$ cat src/rtl/nes_pkg.sv
// rtl/nes_pkg.sv - shared types and constants for the NES controller reader
package nes_pkg;

  typedef enum logic [1:0] {IDLE, LATCH, SAMPLE, PULSE} nes_state_t;

  localparam int NES_NUM_BITS = 8;

  // Position of each button in the serial stream and in the button vector
  localparam int BTN_A      = 0;
  localparam int BTN_B      = 1;
  localparam int BTN_SELECT = 2;
  localparam int BTN_START  = 3;
  localparam int BTN_UP     = 4;
  localparam int BTN_DOWN   = 5;
  localparam int BTN_LEFT   = 6;
  localparam int BTN_RIGHT  = 7;

endpackage

$ cat src/rtl/rising_edge_detect.sv
// rtl/rising_edge_detect.sv - one-cycle strobe on each rising edge of a same-domain level
module rising_edge_detect (
  input  logic clk,
  input  logic reset_n,
  input  logic in,
  output logic pulse
);

  logic prev_q;

  always_ff @(posedge clk or negedge reset_n) begin
    if (!reset_n) prev_q <= 1'b0;
    else          prev_q <= in;
  end

  assign pulse = in & ~prev_q;

endmodule

$ cat src/rtl/nes_controller_reader.sv
// rtl/nes_controller_reader.sv - polls a NES controller over latch/clock/data and
// presents a registered active-high button vector
module nes_controller_reader
  import nes_pkg::*;
#(
  parameter int NUM_BITS    = NES_NUM_BITS,
  parameter int SYNC_STAGES = 2
) (
  input  logic                clock_10MHz,
  input  logic                reset_n,
  input  logic                poll_clk,
  input  logic                step_clk,
  input  logic                nes_data,
  output logic                nes_latch,
  output logic                nes_clk,
  output logic [NUM_BITS-1:0] buttons,
  output logic                buttons_valid,
  output logic                busy,
  output logic                poll_overrun
);

  localparam int IDX_W = (NUM_BITS > 1) ? $clog2(NUM_BITS) : 1;
  localparam logic [IDX_W-1:0] LAST_IDX = IDX_W'(NUM_BITS - 1);

  logic poll_edge;
  logic step_edge;

  rising_edge_detect u_poll_edge (
    .clk     (clock_10MHz),
    .reset_n (reset_n),
    .in      (poll_clk),
    .pulse   (poll_edge)
  );

  rising_edge_detect u_step_edge (
    .clk     (clock_10MHz),
    .reset_n (reset_n),
    .in      (step_clk),
    .pulse   (step_edge)
  );

  // Synchronizer resets to the released (high) level of the data line
  logic [SYNC_STAGES-1:0] sync_q;
  logic                   data_sync;

  always_ff @(posedge clock_10MHz or negedge reset_n) begin
    if (!reset_n) sync_q <= '1;
    else          sync_q <= {sync_q[SYNC_STAGES-2:0], nes_data};
  end

  assign data_sync = sync_q[SYNC_STAGES-1];

  nes_state_t          state_q, state_d;
  logic [IDX_W-1:0]    idx_q, idx_d;
  logic [NUM_BITS-1:0] shreg_q, shreg_d;
  logic [NUM_BITS-1:0] buttons_q, buttons_d;
  logic                latch_q, latch_d;
  logic                clk_q, clk_d;
  logic                busy_q, busy_d;
  logic                valid_q, valid_d;
  logic                pending_q, pending_d;
  logic                overrun_q, overrun_d;
  logic                consume;

  always_ff @(posedge clock_10MHz or negedge reset_n) begin
    if (!reset_n) begin
      state_q   <= IDLE;
      idx_q     <= '0;
      shreg_q   <= '0;
      buttons_q <= '0;
      latch_q   <= 1'b0;
      clk_q     <= 1'b0;
      busy_q    <= 1'b0;
      valid_q   <= 1'b0;
      pending_q <= 1'b0;
      overrun_q <= 1'b0;
    end else begin
      state_q   <= state_d;
      idx_q     <= idx_d;
      shreg_q   <= shreg_d;
      buttons_q <= buttons_d;
      latch_q   <= latch_d;
      clk_q     <= clk_d;
      busy_q    <= busy_d;
      valid_q   <= valid_d;
      pending_q <= pending_d;
      overrun_q <= overrun_d;
    end
  end

  always_comb begin
    state_d   = state_q;
    idx_d     = idx_q;
    shreg_d   = shreg_q;
    buttons_d = buttons_q;
    latch_d   = latch_q;
    clk_d     = clk_q;
    busy_d    = busy_q;
    valid_d   = 1'b0;

    // A request arriving on the consuming cycle survives as the next pending read
    consume   = (state_q == IDLE) & step_edge & pending_q;
    pending_d = (pending_q & ~consume) | poll_edge;
    overrun_d = poll_edge & pending_q & ~consume;

    if (step_edge) begin
      case (state_q)
        IDLE: begin
          if (pending_q) begin
            state_d = LATCH;
            latch_d = 1'b1;
            busy_d  = 1'b1;
          end
        end
        LATCH: begin
          latch_d = 1'b0;
          idx_d   = '0;
          state_d = SAMPLE;
        end
        SAMPLE: begin
          shreg_d[idx_q] = ~data_sync;
          clk_d          = 1'b1;
          state_d        = PULSE;
        end
        PULSE: begin
          clk_d = 1'b0;
          if (idx_q == LAST_IDX) begin
            buttons_d = shreg_q;
            valid_d   = 1'b1;
            busy_d    = 1'b0;
            state_d   = IDLE;
          end else begin
            idx_d   = idx_q + IDX_W'(1);
            state_d = SAMPLE;
          end
        end
        default: state_d = IDLE;
      endcase
    end
  end

  assign nes_latch     = latch_q;
  assign nes_clk       = clk_q;
  assign buttons       = buttons_q;
  assign buttons_valid = valid_q;
  assign busy          = busy_q;
  assign poll_overrun  = overrun_q;

endmodule

$ cat config.mk
export PLATFORM = ihp-sg13g2
export DESIGN_NAME = nes_controller_reader
export DESIGN_NICKNAME = d
export VERILOG_FILES = /design/src/rtl/nes_pkg.sv /design/src/rtl/rising_edge_detect.sv /design/src/rtl/nes_controller_reader.sv
export SDC_FILE = /design/constraint.sdc
export NUM_CORES = 1
export LEC_CHECK = 0
export ABC_AREA = 1
export CAP_MARGIN = 40
export CELL_PAD_IN_SITES_DETAIL_PLACEMENT = 1
export CELL_PAD_IN_SITES_GLOBAL_PLACEMENT = 1
export CORE_AREA = 25 25 109 112
export CTS_CLUSTER_SIZE = 4
export DETAILED_ROUTE_END_ITERATION = 10
export DIE_AREA = 0 0 134 137
export DONT_BUFFER_PORTS = 1
export HOLD_SLACK_MARGIN = 0.03
export PLACE_DENSITY = 0.69
export SYNTH_ARGS = -nofsm -noshare
export SYNTH_HDL_FRONTEND = slang
export SYNTH_HIERARCHICAL = 1
export SYNTH_SLANG_ARGS = --single-unit
$ cat constraint.sdc
create_clock -name clock_10MHz -period 3.1 [get_ports clock_10MHz]
set_clock_uncertainty 0.15 [all_clocks]
set_input_delay 0.62 -clock clock_10MHz [delete_from_list [all_inputs] [get_ports clock_10MHz]]
set_output_delay 0.62 -clock clock_10MHz [all_outputs]
set_load 0.1 [all_outputs]
; ---- Yosys cells after proc, flatten, opt, wreduce, memory -nomap -nowiden
; Cells that the tools add are included.
; Widths: inputs -> output; s select.
[totals]
reg_bits = 31
latchBits = 0
ram_bits = 0
romBits = 0
in_bits = 5
out_inout_bits = 13
wordCells = 64
mem_count = 0
[classes]
addsub = 1
multipliers = 0
n_div = 0
n_lt_le_gt_ge = 2
n_eq_ne = 7
shift = 0
mux = 16
n_bitwise = 12
n_reduce_logical = 13
[ops]
columns = operator, n
row1 = $reduce_and 3->1, 3
row2 = $bwmux 8, 1
row3 = $pmux 2 s4, 1
row4 = $reduce_bool 2->1, 4
row5 = $and 1x1->1, 7
row6 = $mux 1, 6
row7 = $ne 2x2->1 const B, 3
row8 = $pmux 1 s2, 3
row9 = $pmux 3 s2, 1
row10 = $reduce_and 2->1, 3
row11 = $eq 2x2->1 const B, 2
row12 = $lt 3x4->1 const B, 1
row13 = $mux 2, 2
row14 = $not 1->1, 4
row15 = $reduce_and 4->1, 1
row16 = $add 3x1->3 const B, 1
row17 = $demux 1 s3, 1
row18 = $eq 3x3->1 const B, 1
row19 = $ge 3x1->1 const B, 1
row20 = $mux 3, 1
row21 = $eq 2x1->1 const B, 1
row22 = $logic_not 2->1, 1
row23 = $logic_and 1x1->1, 1
row24 = $or 1x1->1, 1

; ---- Depth between registers and ports, before layout
; Gate-level depths: netlist (run 1).
[logic_depth]
ltp_word = 7
mapped_depth = 7
ltp_nobuf = 7

; ---- By module
; The synthesis (run 1) kept the hierarchy.
[by_module_without_submodules]
columns = mod, instances, cells_each, area_each_um2, seq_area_each_um2
row1 = nes_controller_reader, 1, 136, 2275.2, 1420.7
row2 = rising_edge_detect, 2, 3, 67.1, 49.0

; ---- Worst setup path before layout (run 1)
; Ideal clock, no wire load.
[synth_path]
path_kind = input to register
startpoint = in step_clk
endpoint = reg shreg_q[0]
setup_ps = 119
arrival_time_ps = 1143
required_ps = 2831
path_slack_ps = 1688
cell_stages = 7
n_path_buf = 0
path_cell_list = inv_2 -> nor2_2 -> nand3_1 -> nor2_2 -> nand3_1 -> nand2_1 -> nand2_1
[synth_between]
elab_chain_len = 2
[synth_rtl]
columns = element, line
row1 = "start, declared", nes_controller_reader.sv:12  ; input logic step_clk,
row2 = $and 1x1->1, rising_edge_detect.sv:16  ; assign pulse = in & ~prev_q;
row3 = named net step_edge, nes_controller_reader.sv:26  ; logic step_edge;
row4 = $reduce_and 2->1 (no source line), --
row5 = "end signal, assigned", nes_controller_reader.sv:80  ; shreg_q <= shreg_d;
row6 = "end, declared", nes_controller_reader.sv:55  ; logic [NUM_BITS-1:0] shreg_q, shreg_d;
; The timed path passes the listed nets, and every way through them passes these cells.
; A chain may end at the register's enable or synchronous reset.

; ---- Worst setup path after layout (run 1)
[layout_path]
startpoint = reg clk_q (netlist: nes_clk)
endpoint = out nes_clk
[layout_lines]
columns = element, line
row1 = "start, declared", nes_controller_reader.sv:58  ; logic clk_q, clk_d;
row2 = "start signal, assigned", nes_controller_reader.sv:83  ; clk_q <= clk_d;
row3 = "end, declared", nes_controller_reader.sv:15  ; output logic nes_clk,
; No word-level cell between the ends.

==> results by group, run 1 <==
Die
  – Rows: 22
  – I/O pin count: 18
  – Die Wd: 134 um
  – Die height: 137 um
  – # Taps: 0
  – Starting Density: 34.7%
  – Core ar.: 0.00695 mm^2
  – Die ar.: 0.0184 mm^2

Detailed routing
  – Vias per cell: 5.97
  – DRT Wirelength: 3810 um
  – DR DRC count: 0
  – Detailed Routing Iterations Pass 1: 4
  – Via count: 920
  – Antenna viol nets, final: 0
  – 1st-iter DRT viols: 26
  – WL/cell: 24.7 um

Clock network
  – CTS Hold Bufs: 0
  – H-Tree Depth: 3
  – Clk slew on worst S/H paths: 0.04 ns
  – Skew-Pair Late Insertion Delay: 0.22 ns
  – CTS tree: done
  – Post-CTS setup buffers: 0
  – Post_cts resized: 0
  – CTS buffer count: 9
  – CTS Buffer Depth: 2
  – Number of clock sinks: 31
  – CTS Root Cell: buf_4

GRT
  – Total gr overflow: 0
  – Initial antenna violation count: 0
  – Global Route Usage Sum: 3.12%
  – Vias in the first global route: 990
  – Pin count of the biggest net entering global routing: 32
  – GR Util Metal4: 0%
  – GRT busiest layer: Metal2
  – GRT Metal3 Usage: 5.47%
  – First-pass GRT wire length: 6110 um
  – GR Util Metal2: 7.15%

Worst hold path
  – Worst Hold Class: register to register
  – WHS Path Cells: 0
  – Hold wc startpoint: sync_q[0]
  – Worst Hold End: sync_q[1]

Timing
  – Max-fanout violation count: 0
  – Peak Freq: between 0.6 and 0.7 GHz
  – Fin crit share: about 47%
  – RSZ-0062 raised after global routing: false
  – Transition time of the tightest slew-check pin: between 0.4 and 0.5 ns
  – Final min period: between 1 and 1.5 ns
  – Fin. Hold Viols: 0
  – Slew Limit Headroom: between 80% and 90%
  – Setup violators final: 0
  – Setup tns final: 0 ns
  – Max Slew Vio Count: 0

Final layout
  – Proportion of layout cells with a drive suffix above 1: approximately an eighth
  – Final nets: 160
  – Antenna Cells: 0
  – Most frequent cells in the layout: nand2_1, dfrbpq_1, inv_1
  – Seq. cell area: 0.00152 mm^2
  – # fillers: 489
  – Footprint of the multi-input gates: 738 um^2
  – Commonest non-fill, non-tap cell in the layout: nand2_1
  – Synthesis-to-layout area growth: 5.57%

Critical path
  – FF-to-FF setup slack: 1.87 ns
  – Setup CP Type: register to output pin
  – R2R cell count: 6
  – Critical Path AT: 0.69 ns
  – Critical path depth in cells: 0
  – Worst reg2reg path startpoint: idx_q[2]
  – Reg2reg end: buttons[4]
  – CP Max Fanout: 2
  – Critical path required time: 2.33 ns
  – Startpoint types: register
  – CP endpoint kind: output pin

Yosys
  – Mapped Cells: ~140
  – Post-synth top area share: 63.0%
  – Number of synthesized register bits: 31
  – Mean Syn Cell Area: 17.0 um^2
  – Synth area leaders: dfrbpq_1, nand2_1, o21ai_1
  – Syn nets: 147
  – Distinct cell type count after synthesis: 16
  – Seq/Total Area, Yosys: 63.0%
  – Post-synth top area cell: dfrbpq_1
  – Area of the mapped netlist: 0.00241 mm^2
  – Synth warn: 5

Pwr
  – Maximum VDD drop: 0.00227 V
  – P per Cell Area: 519 mW/mm^2
  – Lkg Pwr: about 270 nW
  – Tot Pwr: 1.32 mW

Placed design
  – Gpl congestion: 0.499
  – Detailed placement HPWL: between 2000 and 3000 um
  – Number of port buffers: 0

Flow run
  – Max-cap viol count: 0

Status
  – Status: finished clean
[registers in the layout (all words and copies together), names as in the netlist]
register	cells
shreg_q	8
nes_clk	1
u_poll_edge/prev_q	1
pending_q	1
buttons	8
busy	1
nes_latch	1
sync_q	2
state_q	2
idx_q	3
buttons_valid	1
u_step_edge/prev_q	1
poll_overrun	1
[cell type report]
class                      instances  share of cell area (%)
inverter                          23                    5.06
clock inverter                     1                   0.214
clock buffer                       9                    5.14
multi-input combinational         87                    29.0
sequential                        31                    59.7
timing repair buffer               3                   0.856
[logic make-up after synthesis]
group,share of synthesized area [%]
flops,63.0
simple gates,24.0
buf+inv,6.33
compound gates,6.63
[power by group]
group	internal (mW)	switching, mW
Clock	0.107	0.0887
Combinational	0.0540	0.0745
Sequential	0.716	0.280
Total	0.876	0.443
[cells in the mapped netlist, drive strengths merged]
| master | instances |
|---|---|
| nand2 | 40 |
| dfrbpq | 31 |
| inv | 23 |
| nor2 | 13 |
| o21ai | 13 |
| nand3 | 9 |
| nand4 | 6 |
| a21oi | 2 |
| a21o | 1 |
| a22oi | 1 |
| buf | 1 |
| nor2b | 1 |
| nor3 | 1 |
[how the worst max path moves through the flow]
stage | end | slack [ns] | from
2_1_floorplan | shreg_q[0] | 1.69 | step_clk
6_report | nes_clk | 1.64 | nes_clk
3_3_place_gp | shreg_q[2] | 1.60 | step_clk
3_5_place_dp | shreg_q[2] | 1.55 | step_clk
4_1_cts | nes_clk | 1.61 | nes_clk
5_1_grt | nes_clk | 1.59 | nes_clk
[layer usage]
layer	up-vias	wire (um)
Metal1	502	-
Metal2	416	1960
Metal3	2	1840
Metal4	0	2
Metal5	-	0
[per-stage QoR]
| step | hold WS, ns | setup WS (ns) | cell area [um^2] | util, % | std cells |
|---|---|---|---|---|---|
| floorplan | 0.0336 | 1.69 | 2410 | - | 142 |
| global placement | 0.0341 | 1.60 | 2410 | 34.7 | 144 |
| detailed placement | 0.0356 | 1.55 | 2410 | 34.7 | 144 |
| CTS | 0.0409 | 1.61 | 2540 | 36.6 | 154 |
| global route | 0.0467 | 1.59 | 2540 | 36.6 | 154 |
| finish | 0.0396 | 1.64 | 2540 | 36.6 | 154 |
No activity file was read; power rests on OpenSTA's default activity.
==> run 2: changes to the inputs <==
==> constraint.sdc (replaced) <==
create_clock -name clock_10MHz -period 1.5 [get_ports clock_10MHz]
set_clock_uncertainty 0.15 [all_clocks]
set_input_delay 0.3 -clock clock_10MHz [delete_from_list [all_inputs] [get_ports clock_10MHz]]
set_output_delay 0.3 -clock clock_10MHz [all_outputs]
set_load 0.1 [all_outputs]
==> run 2 against run 1 <==
The run now ends with max-fanout violations unresolved. Cell count is 5.2% higher. Worst hold slack better by 0.0071 ns. Critical path depth is 6 higher. Total power is 110% higher. Clock power is 110% higher. Global-route usage is 0.13 points higher. Die area stayed put. Worst setup slack worse by 1.3 ns. Highest routed layer unchanged.
==> results by group, run 2 (synthesized netlist as in run 1, its figures left out) <==
Detailed routing
  – DRT Wirelength: 3960 um (was 3810 um)
  – WL/cell: 24.5 um (was 24.7 um)
  – Metal3 wire len: 1950 um (was 1840 um)
  – WL Metal2: 1960 um (about the same)
  – Metal4 wire length: 52 um (was 2 um)
  – Vias per cell: 5.92 (was 5.97)
  – Antenna viol nets, final: 0 (unchanged)
  – 1st-iter DRT viols: 21 (was 26)
  – DR DRC count: 0 (unchanged)
  – Detailed Routing Iterations Pass 1: 4 (unchanged)
  – Via count: 959 (was 920)

Timing
  – Max Slew Vio Count: 0 (unchanged)
  – RSZ-0062 raised after global routing: false (unchanged)
  – Transition time of the tightest slew-check pin: 0.501 ns (was 0.447 ns)
  – Fin crit share: roughly 80%
  – Peak Freq: 0.831 GHz
  – Max-fanout violation count: 1 (was 0)
  – Setup violators final: 0 (unchanged)
  – Setup tns final: 0 ns (unchanged)
  – Final min period: 1.20 ns
  – Fin. Hold Viols: 0 (unchanged)
  – Hold_ws: 0.0467 ns (was 0.0396 ns)
  – Final WS setup: 0.297 ns (was 1.64 ns)
  – Slew Limit Headroom: 80.0% (was 82.2%)

Clock network
  – CTS buffer count: 9 (unchanged)
  – Skew-Pair Late Insertion Delay: 0.22 ns (about the same)
  – Post-CTS setup buffers: 0 (unchanged)
  – CTS Buffer Depth: 2 (unchanged)
  – H-Tree Depth: 3 (unchanged)
  – Clk slew on worst S/H paths: 0.04 ns (about the same)
  – Number of clock sinks: 31 (unchanged)
  – CTS Root Cell: buf_4 (unchanged)
  – CTS tree: done (unchanged)

Critical path
  – Startpoint types: register (unchanged)
  – CP Buf/Inv Count: 1
  – Critical path required time: 1.44 ns (was 2.33 ns)
  – Setup CP Type: register to register (was register to output pin)
  – Critical path depth in cells: 6 (was 0)
  – Largest delay share family, worst path: simple AND/OR/NAND/NOR gates
  – R2R cell count: 6 (unchanged)
  – Critical Path AT: 1.14 ns (was 0.69 ns)
  – CP Max Fanout: 8 (was 2)
  – Crit-path max cell delay: 0.26 ns
  – Critical-path top delay cell: dfrbpq_1
  – Critical Path, Cell by Cell: nor2b_2 -> nand2_2 -> nor2_2 -> buf_1 -> nand2_1 -> o21ai_1
  – CP endpoint kind: register (was output pin)

Final layout
  – Post-Layout Cell Count: 162 (was 154)
  – Most frequent cells in the layout: nand2_1, dfrbpq_1, inv_1 (unchanged)
  – Proportion of layout cells with a drive suffix above 1: 11.7% (was 12.3%)
  – Commonest non-fill, non-tap cell in the layout: nand2_1 (unchanged)
  – Synthesis-to-layout area growth: 11.0% (was 5.57%)
  – Antenna Cells: 0 (unchanged)
  – Final nets: 168 (was 160)

Worst hold path
  – Worst Hold Class: register to register (unchanged)
  – WHS Path Cells: 0 (unchanged)

Status
  – Failing checks: max-fanout violations
  – Status: complete, but fails checks (was finished clean)

GRT
  – Pin count of the biggest net entering global routing: 23 (was 32)
  – First-pass GRT wire length: 6260 um (was 6110 um)
  – Vias in the first global route: 1040 (was 990)
  – Global Route Usage Sum: 3.25% (was 3.12%)
  – Total gr overflow: 0 (unchanged)
  – Initial antenna violation count: 0 (unchanged)

Flow run
  – Max-cap viol count: 0 (unchanged)

Die
  – Starting Density: 34.7% (unchanged)
  – I/O pin count: 18 (unchanged)
  – Die ar.: 0.0184 mm^2 (unchanged)
  – Die height: 137 um (unchanged)
  – Die Wd: 134 um (unchanged)
  – Rows: 22 (unchanged)
  – Core ar.: 0.00695 mm^2 (unchanged)
  – # Taps: 0 (unchanged)

Placed design
  – DP Worst Slack: 0.283 ns (was 1.55 ns)
  – Number of port buffers: 0 (unchanged)
  – Detailed placement HPWL: 2700 um (was 2780 um)
  – Cell count after placement: 144 (unchanged)
  – Gpl congestion: 0.494 (was 0.499)

Pwr
  – P per Cell Area: 1030 mW/mm^2 (was 519 mW/mm^2)
  – Lkg Pwr: 263 nW (was 270 nW)
  – Maximum VDD drop: 0.00528 V (was 0.00227 V)
run 2: cell count changes in the layout (fill, tap and decap cells not counted):
cell	previous run	this run
dlygate4sd3_1	0	8
run 2: path summary, 6_finish.rpt:
path	startpoint	endpoint	slack, ns
max in group asynchronous	reset_n	buttons[5]	0.31
min in group asynchronous	reset_n	shreg_q[3]	0.41
max	idx_q[2]	buttons[4]	0.30
min	sync_q[0]	sync_q[1]	0.05
max reg2reg	idx_q[2]	buttons[4]	0.30
min reg2reg	sync_q[0]	sync_q[1]	0.05
run 2: through the flow:
stage               instance area (um^2)  total power [mW]  util [%]
finish                              2670              2.75      38.5
global route                        2670              2.88      38.5
CTS                                 2660              2.78      38.3
detailed placement                  2410              2.34      34.7
global placement                    2410              2.32      34.7
floorplan                           2410              2.23         -
run 2: area by class of cell:
type	instances	area (um^2)
multi-input cells	87	738
repair buffers	11	152
fillers	487	4270
flip-flops and latches	31	1520
clock inverters	1	5.44
inverters	23	129
clock buffers	9	131
run 2: report_power, final:
part	switching (mW)	internal [mW]	total, mW
combinational	0.165	0.123	0.288
clock	0.186	0.221	0.407
sequential	0.573	1.48	2.05
total	0.924	1.82	2.75
run 2: repair_timing:
| item | in CTS | in global routing |
|---|---|---|
| hold endpoints to repair | 11 | 18 |
| hold buffers | 7 | 1 |
| resized for setup | 0 | 0 |
run 2: layer usage:
metal / up-vias / share of wire, % / GRT usage, %
Metal1: 519 / - / -
Metal2: 432 / 49 / 6.76
Metal3: 8 / 49 / 6.25
Metal4: 0 / 1.3 / 0
Metal5: - / 0 / 0
